### config.mk
export PLATFORM = asap7
export DESIGN_NAME = toggle_hs_receiver
export DESIGN_NICKNAME = d
export VERILOG_FILES = /design/src/rtl/toggle_hs_pkg.sv /design/src/rtl/bit_sync.sv /design/src/rtl/toggle_hs_receiver.sv
export SDC_FILE = /design/constraint.sdc
export NUM_CORES = 1
export LEC_CHECK = 0
export BUFFER_PORTS_ARGS = -buffer_cell BUFx2_ASAP7_75t_R
export CAP_MARGIN = 20
export CORE_MARGIN = 1
export CORE_UTILIZATION = 36
export CORNER = WC
export CTS_CLUSTER_DIAMETER = 5
export DETAILED_ROUTE_END_ITERATION = 6
export PLACE_DENSITY_LB_ADDON = 0.15
export SETUP_SLACK_MARGIN = 20.0
export SLEW_MARGIN = 15
export SYNTH_ARGS = -nofsm -noshare
export SYNTH_HDL_FRONTEND = slang
export SYNTH_SLANG_ARGS = --single-unit
### constraint.sdc
# times in ps, capacitances in fF
create_clock -name clk -period 530 [get_ports clk]
set_input_delay 53 -clock clk [delete_from_list [all_inputs] [get_ports clk]]
set_output_delay 53 -clock clk [all_outputs]
set_load 5 [all_outputs]
### src/rtl/toggle_hs_pkg.sv
// Shared definitions for the toggle-handshake link (sender and receiver).
//   state_t          : receiver FSM states
//   DEF_DATA_W       : default word width
//   DEF_SYNC_STAGES  : default synchroniser depth for the toggle lines
//   DEF_CNT_W        : default received-word counter width
package toggle_hs_pkg;

  typedef enum logic {
    IDLE = 1'b0,
    HOLD = 1'b1
  } state_t;

  localparam int DEF_DATA_W      = 8;
  localparam int DEF_SYNC_STAGES = 2;
  localparam int DEF_CNT_W       = 8;

endpackage

### src/rtl/bit_sync.sv
// Single-bit multi-flop synchroniser with asynchronous active-high reset to 0.
// Shared between the receiver (req_tgl) and the sender (ack_tgl).
//   clk    in  destination clock
//   reset  in  asynchronous, active-high reset
//   d      in  asynchronous input bit
//   q      out synchronised bit (last stage)
module bit_sync #(
  parameter int SYNC_STAGES = 2   // legal range 2..4
) (
  input  logic clk,
  input  logic reset,
  input  logic d,
  output logic q
);

  logic [SYNC_STAGES-1:0] sync_q;

  // sync_q[0] is the metastability-catching flop; the word shifts toward the MSB.
  always_ff @(posedge clk or posedge reset) begin
    if (reset) begin
      sync_q <= '0;
    end else begin
      sync_q <= {sync_q[SYNC_STAGES-2:0], d};
    end
  end

  assign q = sync_q[SYNC_STAGES-1];

endmodule

### src/rtl/toggle_hs_receiver.sv
// Receive end of the toggle-handshake link.
// Synchronises req_tgl, detects each flip, captures req_data and presents it
// on a valid/ready port; flips ack_tgl once the word is consumed.
//   clk, reset  clock and asynchronous active-high reset
//   req_tgl     in  request toggle from sender (asynchronous)
//   req_data    in  word from sender, stable around each req_tgl flip
//   ack_tgl     out acknowledge toggle back to sender (registered)
//   out_valid   out captured word available
//   out_data    out captured word (registered)
//   out_ready   in  downstream accepts the word
//   rx_count    out words delivered, wraps modulo 2^CNT_W
//   err         out sticky: sender toggled again before being acknowledged
//
// state | meaning
// IDLE  | no word held, waiting for a req_tgl flip
// HOLD  | word held on out_data, waiting for out_ready
module toggle_hs_receiver
  import toggle_hs_pkg::*;
#(
  parameter int DATA_W      = DEF_DATA_W,
  parameter int SYNC_STAGES = DEF_SYNC_STAGES,
  parameter int CNT_W       = DEF_CNT_W
) (
  input  logic              clk,
  input  logic              reset,
  input  logic              req_tgl,
  input  logic [DATA_W-1:0] req_data,
  output logic              ack_tgl,
  output logic              out_valid,
  output logic [DATA_W-1:0] out_data,
  input  logic              out_ready,
  output logic [CNT_W-1:0]  rx_count,
  output logic              err
);

  state_t              state_q, state_d;
  logic                req_sync;
  logic                req_prev_q;
  logic                detect;
  logic [DATA_W-1:0]   data_q, data_d;
  logic                ack_q, ack_d;
  logic [CNT_W-1:0]    cnt_q, cnt_d;
  logic                err_q, err_d;

  bit_sync #(
    .SYNC_STAGES (SYNC_STAGES)
  ) u_req_sync (
    .clk   (clk),
    .reset (reset),
    .d     (req_tgl),
    .q     (req_sync)
  );

  // One-cycle pulse per flip of the synchronised toggle.
  assign detect = req_sync ^ req_prev_q;

  always_ff @(posedge clk or posedge reset) begin
    if (reset) begin
      state_q    <= IDLE;
      req_prev_q <= 1'b0;
      data_q     <= '0;
      ack_q      <= 1'b0;
      cnt_q      <= '0;
      err_q      <= 1'b0;
    end else begin
      state_q    <= state_d;
      req_prev_q <= req_sync;
      data_q     <= data_d;
      ack_q      <= ack_d;
      cnt_q      <= cnt_d;
      err_q      <= err_d;
    end
  end

  always_comb begin
    state_d = state_q;
    data_d  = data_q;
    ack_d   = ack_q;
    cnt_d   = cnt_q;
    err_d   = err_q;
    unique case (state_q)
      IDLE: begin
        // req_data has been stable for SYNC_STAGES cycles by the time the
        // flip reaches detect, so it is captured without synchronisation.
        if (detect) begin
          data_d  = req_data;
          state_d = HOLD;
        end
      end
      HOLD: begin
        // A flip while a word is still held is a protocol violation; the new
        // word is dropped, even if the handshake completes on the same edge.
        if (detect) begin
          err_d = 1'b1;
        end
        if (out_ready) begin
          ack_d   = ~ack_q;
          cnt_d   = cnt_q + CNT_W'(1);
          state_d = IDLE;
        end
      end
      default: state_d = IDLE;
    endcase
  end

  assign out_valid = (state_q == HOLD);
  assign out_data  = data_q;
  assign ack_tgl   = ack_q;
  assign rx_count  = cnt_q;
  assign err       = err_q;

endmodule

==> Yosys cells after proc, flatten, opt, wreduce, memory -nomap -nowiden <==
Index checks and enable logic that the tools add are counted.
{ "op_classes": {"add_sub_neg": 1, "mux": 3, "n_bitwise": 3, "reduce_logical": 3} }
{ "op_table": {"columns": ["operator", "n"], "rows": [
  ["8-bit by 1-bit adder with 8-bit output (second input constant)", 1],
  ["2-bit AND reduction", 3],
  ["1-bit two-way mux", 2],
  ["1-bit inverter", 2],
  ["1-bit one-hot mux with 2 select lines", 1],
  ["1-bit bitwise XOR", 1]
]} }
{ "word_totals": {"regBits": 22, "inputBits": 12, "output_inout_bits": 19, "elab_cells": 17} }

==> Longest topological paths before layout <==
Gate-level depths: netlist (run 1).
{ "depth": {"word_depth": 3, "mapped_depth": 6, "mapped_depth_nobuf": 4} }

==> By module <==
Synthesis (run 1) repeated with hierarchy kept, for this count alone.
{ "hier_totals": {"hier_cells": 89, "hier_area_um2": 14.216} }
{ "modules_own_cells": {"columns": ["mod", "n_inst", "cells_per_inst", "area_each_um2", "seq_area_each_um2"], "rows": [
  ["toggle_hs_receiver", 1, 83, 13.195, 7.582],
  ["bit_sync", 1, 6, 1.021, 0.758]
]} }

==> Worst setup path before layout (run 1) <==
Ideal clock, no wire load.
{ "synth_path": {"kind": "register to register", "from": "register state_q (netlist: out_valid)", "to": "register data_q[0] (netlist: out_data[0])", "setup_ps": 34.0, "t_arrival_ps": 338.5, "required_time_ps": 496.0, "slack_ps": 157.5, "path_stages_with_launch": 6, "n_path_buf": 2, "period_less_slack_ps": 372.5, "path_cell_list": "DFFASRHQNx1 > INVx1 > OR2x2 > BUFx3 > BUFx3 > OA21x2"} }
{ "synth_via": {"elab_chain_cells": 2} }
{ "synth_lines": {"columns": ["item", "line_no", "rtl"], "rows": [
  ["start: declaration", "toggle_hs_receiver.sv:36", "state_t state_q, state_d;"],
  ["start signal: assignment", "toggle_hs_receiver.sv:66", "state_q <= state_d;"],
  ["1-bit inverter (no source line)", null, null],
  ["2-bit AND reduction (no source line)", null, null],
  ["end signal: assignment", "toggle_hs_receiver.sv:68", "data_q <= data_d;"],
  ["end: declaration", "toggle_hs_receiver.sv:40", "logic [DATA_W-1:0] data_q, data_d;"]
]} }
No other way between the ends.
A chain may end at the register's enable or synchronous reset.

==> Worst setup path after layout (run 1) <==
{ "layout_path": {"from": "register state_q (netlist: out_valid)", "to": "register cnt_q[7] (netlist: rx_count[7])"} }
{ "layout_via": {"elab_chain_cells": 1} }
{ "layout_lines": {"columns": ["item", "line_no", "rtl"], "rows": [
  ["2-bit AND reduction (no source line)", null, null],
  ["end signal: assignment", "toggle_hs_receiver.sv:70", "cnt_q <= cnt_d;"],
  ["end: declaration", "toggle_hs_receiver.sv:42", "logic [CNT_W-1:0] cnt_q, cnt_d;"]
]} }
No other way between the ends.

==> flow_metrics.env, run 1 <==
export IMPL_postCtsHoldBufs=2
export IMPL_die_area_um2=67.0
export IMPL_final_hold_viol_count=0
export IMPL_clock_skew_ps=6.82
export IMPL_drt_first_pass_iters=2
export IMPL_core_area_um2=36.6
export IMPL_max_slew_margin=0.526
export IMPL_crit_path_start_kind="flip-flop"
export IMPL_rrSetupSlack_ps=174
export IMPL_io_buffers=30
export IMPL_max_cap_viol_count=0
export IMPL_path_common_cell="OR5x1"
export IMPL_grt_ovfl_total=0
export IMPL_drt_iter0_drc=3
export IMPL_critPathKind="flip-flop to flip-flop"
export IMPL_grt_pass1_vias=886
export IMPL_initial_core_util=0.376
export IMPL_place_congestion=0.480
export IMPL_grt_pass1_wl_um=375
export IMPL_grt_usage=0.0439
export IMPL_crit_path_end_kind="flip-flop"
export IMPL_r2r_end="rx_count[7]"
export IMPL_routedWlPerCell_um=1.20
export IMPL_fin_setup_tns_ps=0
export IMPL_numCtsBuffers=3
export IMPL_drv_slew=0
export IMPL_clock_sinks=22
export IMPL_synth_seq_cells=22
export IMPL_fmax_ghz=2.81
export IMPL_finalCriticalPeriod_ps=356
export IMPL_seq_area_frac_synth=0.606
export IMPL_synth_distinct_cells=16
export IMPL_whs_path_depth=2
export IMPL_clockBufferDepth=2
export IMPL_clk_pin_slew_ps=57
export IMPL_dpl_hpwl_um=180
export IMPL_synthCells=85
export IMPL_cts_tree="built"
export IMPL_pin_count=31
export IMPL_antenna_cells=0
export IMPL_syn_area_per_cell_um2=0.162
export IMPL_min_delay_start="req_data[1]"
export IMPL_setup_slack_ps=174
export IMPL_postRouteAntennaNets=0
export IMPL_clock_latency_ps=70
export IMPL_post_cts_setup_buffers=0
export IMPL_fin_area_um2=18.7
export IMPL_cts_repair_resized=0
export IMPL_drc=0
export IMPL_final_core_util=0.510
export IMPL_layout_drive_gt1_share=0.401
export IMPL_crit_fanout=5
export IMPL_max_vdd_ir_drop_mv=1.82
export IMPL_cpMaxStageDelayCell="DFFASRHQNx1"
export IMPL_powerDensity_nw_per_um2=9040
export IMPL_die_x_um=8.18
export IMPL_wl_um=224
export IMPL_min_to="out_data[1]"
export IMPL_via_count=873
export IMPL_rows=22
export IMPL_p_leak_nw=146
export IMPL_r2r_worst_path_cells=3
export IMPL_grt_max_degree=17
export IMPL_rsz0062_at_grt="no"
export IMPL_tightest_slew_ps=152
export IMPL_layout_nets=155
export IMPL_post_dp_cell_area_um2=18.1
export IMPL_vias_per_cell=4.69
export IMPL_r2r_start="out_valid"
export IMPL_area_growth_pct=35.6
export IMPL_critPathArrivalTime_ps=405
export IMPL_dp_slack_ps=174
export IMPL_die_height_um=8.18
export IMPL_cp_data_required_time_ps=580
export IMPL_outcome="complete, no violations"
export IMPL_finalCritPeriodShare=0.671
export IMPL_syn_area_um2=13.8
export IMPL_cts_root_buf="BUFx2"
export IMPL_holdCritPathClass="input port to flip-flop"
export IMPL_ctsHtreeMaxLevel=1
export IMPL_cp_slowest_stage_delay_ps=124
export IMPL_setup_viol=0
export IMPL_cp_cell_sequence="OR5x1 -> OR5x1 -> XNOR2x1"
export IMPL_yosys_warnings=1
## where the power goes
group          internal, mW  switching (mW)  total (mW)
Clock               0.00953          0.0114      0.0209
Sequential           0.0577          0.0114      0.0691
Combinational        0.0334          0.0451      0.0786
Total                 0.101          0.0679       0.169
## sequential cells by signal, summed over array words and instances, names as in the netlist
signal / cells
out_data: 8
out_valid: 1
rx_count: 8
ack_tgl: 1
u_req_sync.sync_q: 2
err: 1
req_prev_q: 1
## cell usage in the layout, fill, tap and decap left out
| cell | n |
|---|---|
| DFFASRHQNx1 | 22 |
| AOI21x1 | 1 |
| BUFx2 | 37 |
| TIEHIx1 | 22 |
| OR4x1 | 1 |
| XNOR2x1 | 2 |
| OR3x1 | 1 |
| AND3x1 | 1 |
| AND2x2 | 3 |
| OR2x2 | 1 |
| OAI21x1 | 2 |
| OA21x2 | 8 |
| NAND2x1 | 8 |
| OR5x1 | 2 |
| BUFx8 | 1 |
| INVx1 | 23 |
| XNOR2x2 | 7 |
## logic make-up (layout without fill, tap and decap cells)
logic type / count (synthesis) / in the layout / synth area share
XOR/XNOR: 9 / 9 / 0.107
AND/OR/NAND/NOR: 17 / 17 / 0.113
buffers and inverters: 25 / 61 / 0.0858
flip-flops: 22 / 22 / 0.606
AO/OA/AOI/OAI: 11 / 11 / 0.0847
other: 1 / 22 / 0.00318
## synth_stat cells (all sizes together)
library cell,instances,share of area
AND3,1,0.0064
BUF,2,0.013
OR5,2,0.017
OA21,8,0.059
AOI21,1,0.0085
OR3,1,0.0064
AND2,3,0.019
TIEHI,1,0.0032
OR4,1,0.0074
OR2,1,0.0064
XNOR2,9,0.11
INV,23,0.073
OAI21,2,0.017
DFFASRHQN,22,0.61
NAND2,8,0.051
## per-layer routing
metal	track usage	wire length [um]	vias up	share of wire
M2	0.0878	86	475	0.38
M3	0.0854	107	36	0.48
M1	-	-	337	-
M7	0	0	-	0
M6	0	0	0	0
M5	0.0260	17	0	0.076
M4	0.0180	12	25	0.054
## worst max path at each step
stage / from / endpoint / slack, ps / cells after the start
after global placement: out_valid / rx_count[7] / 180 / 3
after global routing: out_valid / rx_count[7] / 166 / 3
after detailed placement: out_valid / rx_count[7] / 174 / 3
final: out_valid / rx_count[7] / 174 / 3
after CTS: out_valid / rx_count[7] / 172 / 3
after floorplan: out_valid / out_data[0] / 157 / 5
## metrics by stage
stage | power [mW] | hold WS, ps | std cells
2_1_floorplan | 0.130 | 34.1 | 106
3_3_place_gp | 0.149 | 59.7 | 179
3_5_place_dp | 0.150 | 60.0 | 179
4_1_cts | 0.170 | 4.80 | 185
5_1_grt | 0.175 | 0.837 | 186
6_report | 0.169 | 7.09 | 186
## critical path: cells and delay by family (launching register included)
kind                      cells  cell delay, ps
xor gates and xnor gates      1              21
DFF                           1             124
and+or+nand+nor               2             189
## area by class of cell
type	instances	area, um^2
tie	22	0.962
sequential	22	8.34
inverter	23	1.01
fill	218	17.9
clock buffer	4	0.394
tap	44	1.28
timing repair buffer	34	2.48
multi-input combinational	37	4.20
No activity file was read; power rests on OpenSTA's default activity.
==> run 2, diff against run 1 <==
==> constraint.sdc (replaced) <==
# times in ps, capacitances in fF
create_clock -name clk -period 310 [get_ports clk]
set_input_delay 31 -clock clk [delete_from_list [all_inputs] [get_ports clk]]
set_output_delay 31 -clock clk [all_outputs]
set_load 5 [all_outputs]
==> run 2 against run 1 <==
Against the previous run:
- the run now ends with setup timing unresolved
- clock power increased by 68%
- non-clock buffer count increased by 28
- combinational power increased by 140%
- power increased by 100%
- sequential share of layout area decreased by 7.3 points
- hold slack improved by 0.65 ps
- wire length increased by 14%
- worst setup slack got worse by 180 ps
- utilization increased by 9.9 points
- sequential power increased by 68%
- largest power group unchanged
==> flow_metrics.env, run 2 (synthesis gave the netlist of run 1 again) <==
export IMPL_outcome="finished, violations left"
export IMPL_failed_checks="setup timing"
export IMPL_cts_tree="built"
export IMPL_whs_ps=7.74
export IMPL_drt_m2_wl_um=89
export IMPL_drt_iter0_drc=10
export IMPL_cp_slowest_stage_delay_ps=103
export IMPL_crit_family="simple AND/OR/NAND/NOR gates"
export IMPL_critPathKind="flip-flop to flip-flop"
export IMPL_holdCritPathClass="input port to asynchronous set/reset pin"
export IMPL_antenna_cells=0
export IMPL_clockBufferDepth=2
export IMPL_via_count=1006
export IMPL_r2r_end="rx_count[5]"
export IMPL_routed_top_layer="M5"
export IMPL_core_area_um2=36.6
export IMPL_routedWlPerCell_um=1.19
export IMPL_die_area_um2=67.0
export IMPL_clk_pin_slew_ps=56
export IMPL_crit_path_start_kind="flip-flop"
export IMPL_finalCritPeriodShare=1.03
export IMPL_vias_per_cell=4.68
export IMPL_drv_slew=0
export IMPL_numCtsBuffers=3
export IMPL_max_cap_viol_count=0
export IMPL_drt_first_pass_iters=2
export IMPL_crit_buf_inv=0
export IMPL_rrSetupSlack_ps=-10
export IMPL_grt_max_degree=23
export IMPL_critPathArrivalTime_ps=371
export IMPL_die_height_um=8.18
export IMPL_final_hold_viol_count=0
export IMPL_fillers=197
export IMPL_grt_pass1_wl_um=432
export IMPL_layout_nets=184
export IMPL_finalCriticalPeriod_ps=320
export IMPL_fin_area_um2=22.3
export IMPL_cts_root_buf="BUFx2"
export IMPL_layout_commonest_cell="BUFx2"
export IMPL_die_x_um=8.18
export IMPL_r2r_start="out_valid"
export IMPL_initial_core_util=0.376
export IMPL_layout_drive_gt1_share=0.579
export IMPL_grt_pass1_vias=1018
export IMPL_clock_latency_ps=69
export IMPL_tightest_slew_ps=147
export IMPL_clock_sinks=22
export IMPL_mostFrequentLayoutCells="45 x BUFx2, 22 x DFFASRHQNx1, 22 x TIEHIx1, 18 x INVx1, 14 x BUFx3"
export IMPL_routed_wl_m3_um=130
export IMPL_setup_viol=4
export IMPL_dp_slack_ps=-19.4
export IMPL_cp_data_required_time_ps=361
export IMPL_max_vdd_ir_drop_mv=3.96
export IMPL_rsz0062_at_grt="yes"
export IMPL_cp_cell_sequence="OR5x1 -> OR3x1 -> XNOR2x2"
export IMPL_io_buffers=30
export IMPL_area_growth_pct=61.9
export IMPL_setup_slack_ps=-10.1
export IMPL_rows=22
export IMPL_wl_m4_um=19
export IMPL_post_dp_cell_area_um2=18.7
export IMPL_crit_fanout=5
export IMPL_postRouteAntennaNets=0
export IMPL_fmax_ghz=3.12
export IMPL_pin_count=31
export IMPL_clock_skew_ps=6.32
export IMPL_place_congestion=0.473
export IMPL_drc=0
export IMPL_max_slew_margin=0.541
export IMPL_grt_ovfl_total=0
export IMPL_grt_usage=0.0508
export IMPL_cpMaxStageDelayCell="DFFASRHQNx1"
export IMPL_r2r_worst_path_cells=3
export IMPL_dpl_hpwl_um=176
export IMPL_wl_um=255
export IMPL_ctsHtreeMaxLevel=1
export IMPL_crit_path_end_kind="flip-flop"
export IMPL_powerDensity_nw_per_um2=15400
export IMPL_p_leak_nw=206
-- run 2: cell types whose count changed in the layout (fill, tap and decap cells not counted), sizes merged --
cell and delta:
OR2 +1, BUF +28
-- run 2: how the worst max path moves through the flow --
stage	from	end	slack, ps	cells after the start
floorplan	out_valid	rx_count[7]	-41	3
global placement	out_valid	rx_count[7]	-11	3
detailed placement	u_req_sync.sync_q[1]	out_data[2]	-19	4
CTS	out_valid	rx_count[5]	-10	3
global route	out_valid	rx_count[7]	-18	3
finish	out_valid	rx_count[5]	-10	3
-- run 2: final cells by class --
cell class | count | area (um^2) | share of cell area
tie | 22 | 0.962 | 0.0432
timing repair buffer | 62 | 5.28 | 0.237
sequential | 22 | 8.34 | 0.374
tap | 44 | 1.28 | 0.0576
inverter | 23 | 1.12 | 0.0504
clock buffer | 4 | 0.394 | 0.0177
multi-input combinational | 38 | 4.90 | 0.220
-- run 2: tightest hold or removal path: cells and delay by family --
kind	cells	cell delay [ps]
buf+inv	3	105
-- run 2: through the flow --
stage / setup TNS [ps] / cells / power (mW) / util
2_1_floorplan: -205 / 106 / 0.225 / -
3_3_place_gp: -90.6 / 187 / 0.262 / 0.512
3_5_place_dp: -164 / 187 / 0.263 / 0.512
4_1_cts: -22.8 / 207 / 0.317 / 0.573
5_1_grt: -106 / 215 / 0.356 / 0.609
6_report: -24.8 / 215 / 0.343 / 0.609
-- run 2: power by group --
group,switching (mW),internal [mW]
sequential,0.0170,0.0987
combinational,0.0952,0.0967
clock,0.0190,0.0163
-- run 2: per-layer routing --
metal	global-route usage	vias to the layer above
M1	-	398
M2	0.0952	548
M3	0.106	41
M4	0.0223	19
M5	0.0273	0
M6	0	0
M7	0	-
-- run 2: repair_timing --
item                                    4_1_cts  5_1_grt
pin swaps                                     4        4
gates resized for setup                      19       28
endpoints found under the hold margin         9        2
endpoints found under the setup margin       22       29
gates cloned                                  1        0
setup buffers                                 5        6
hold buffers                                 10        2
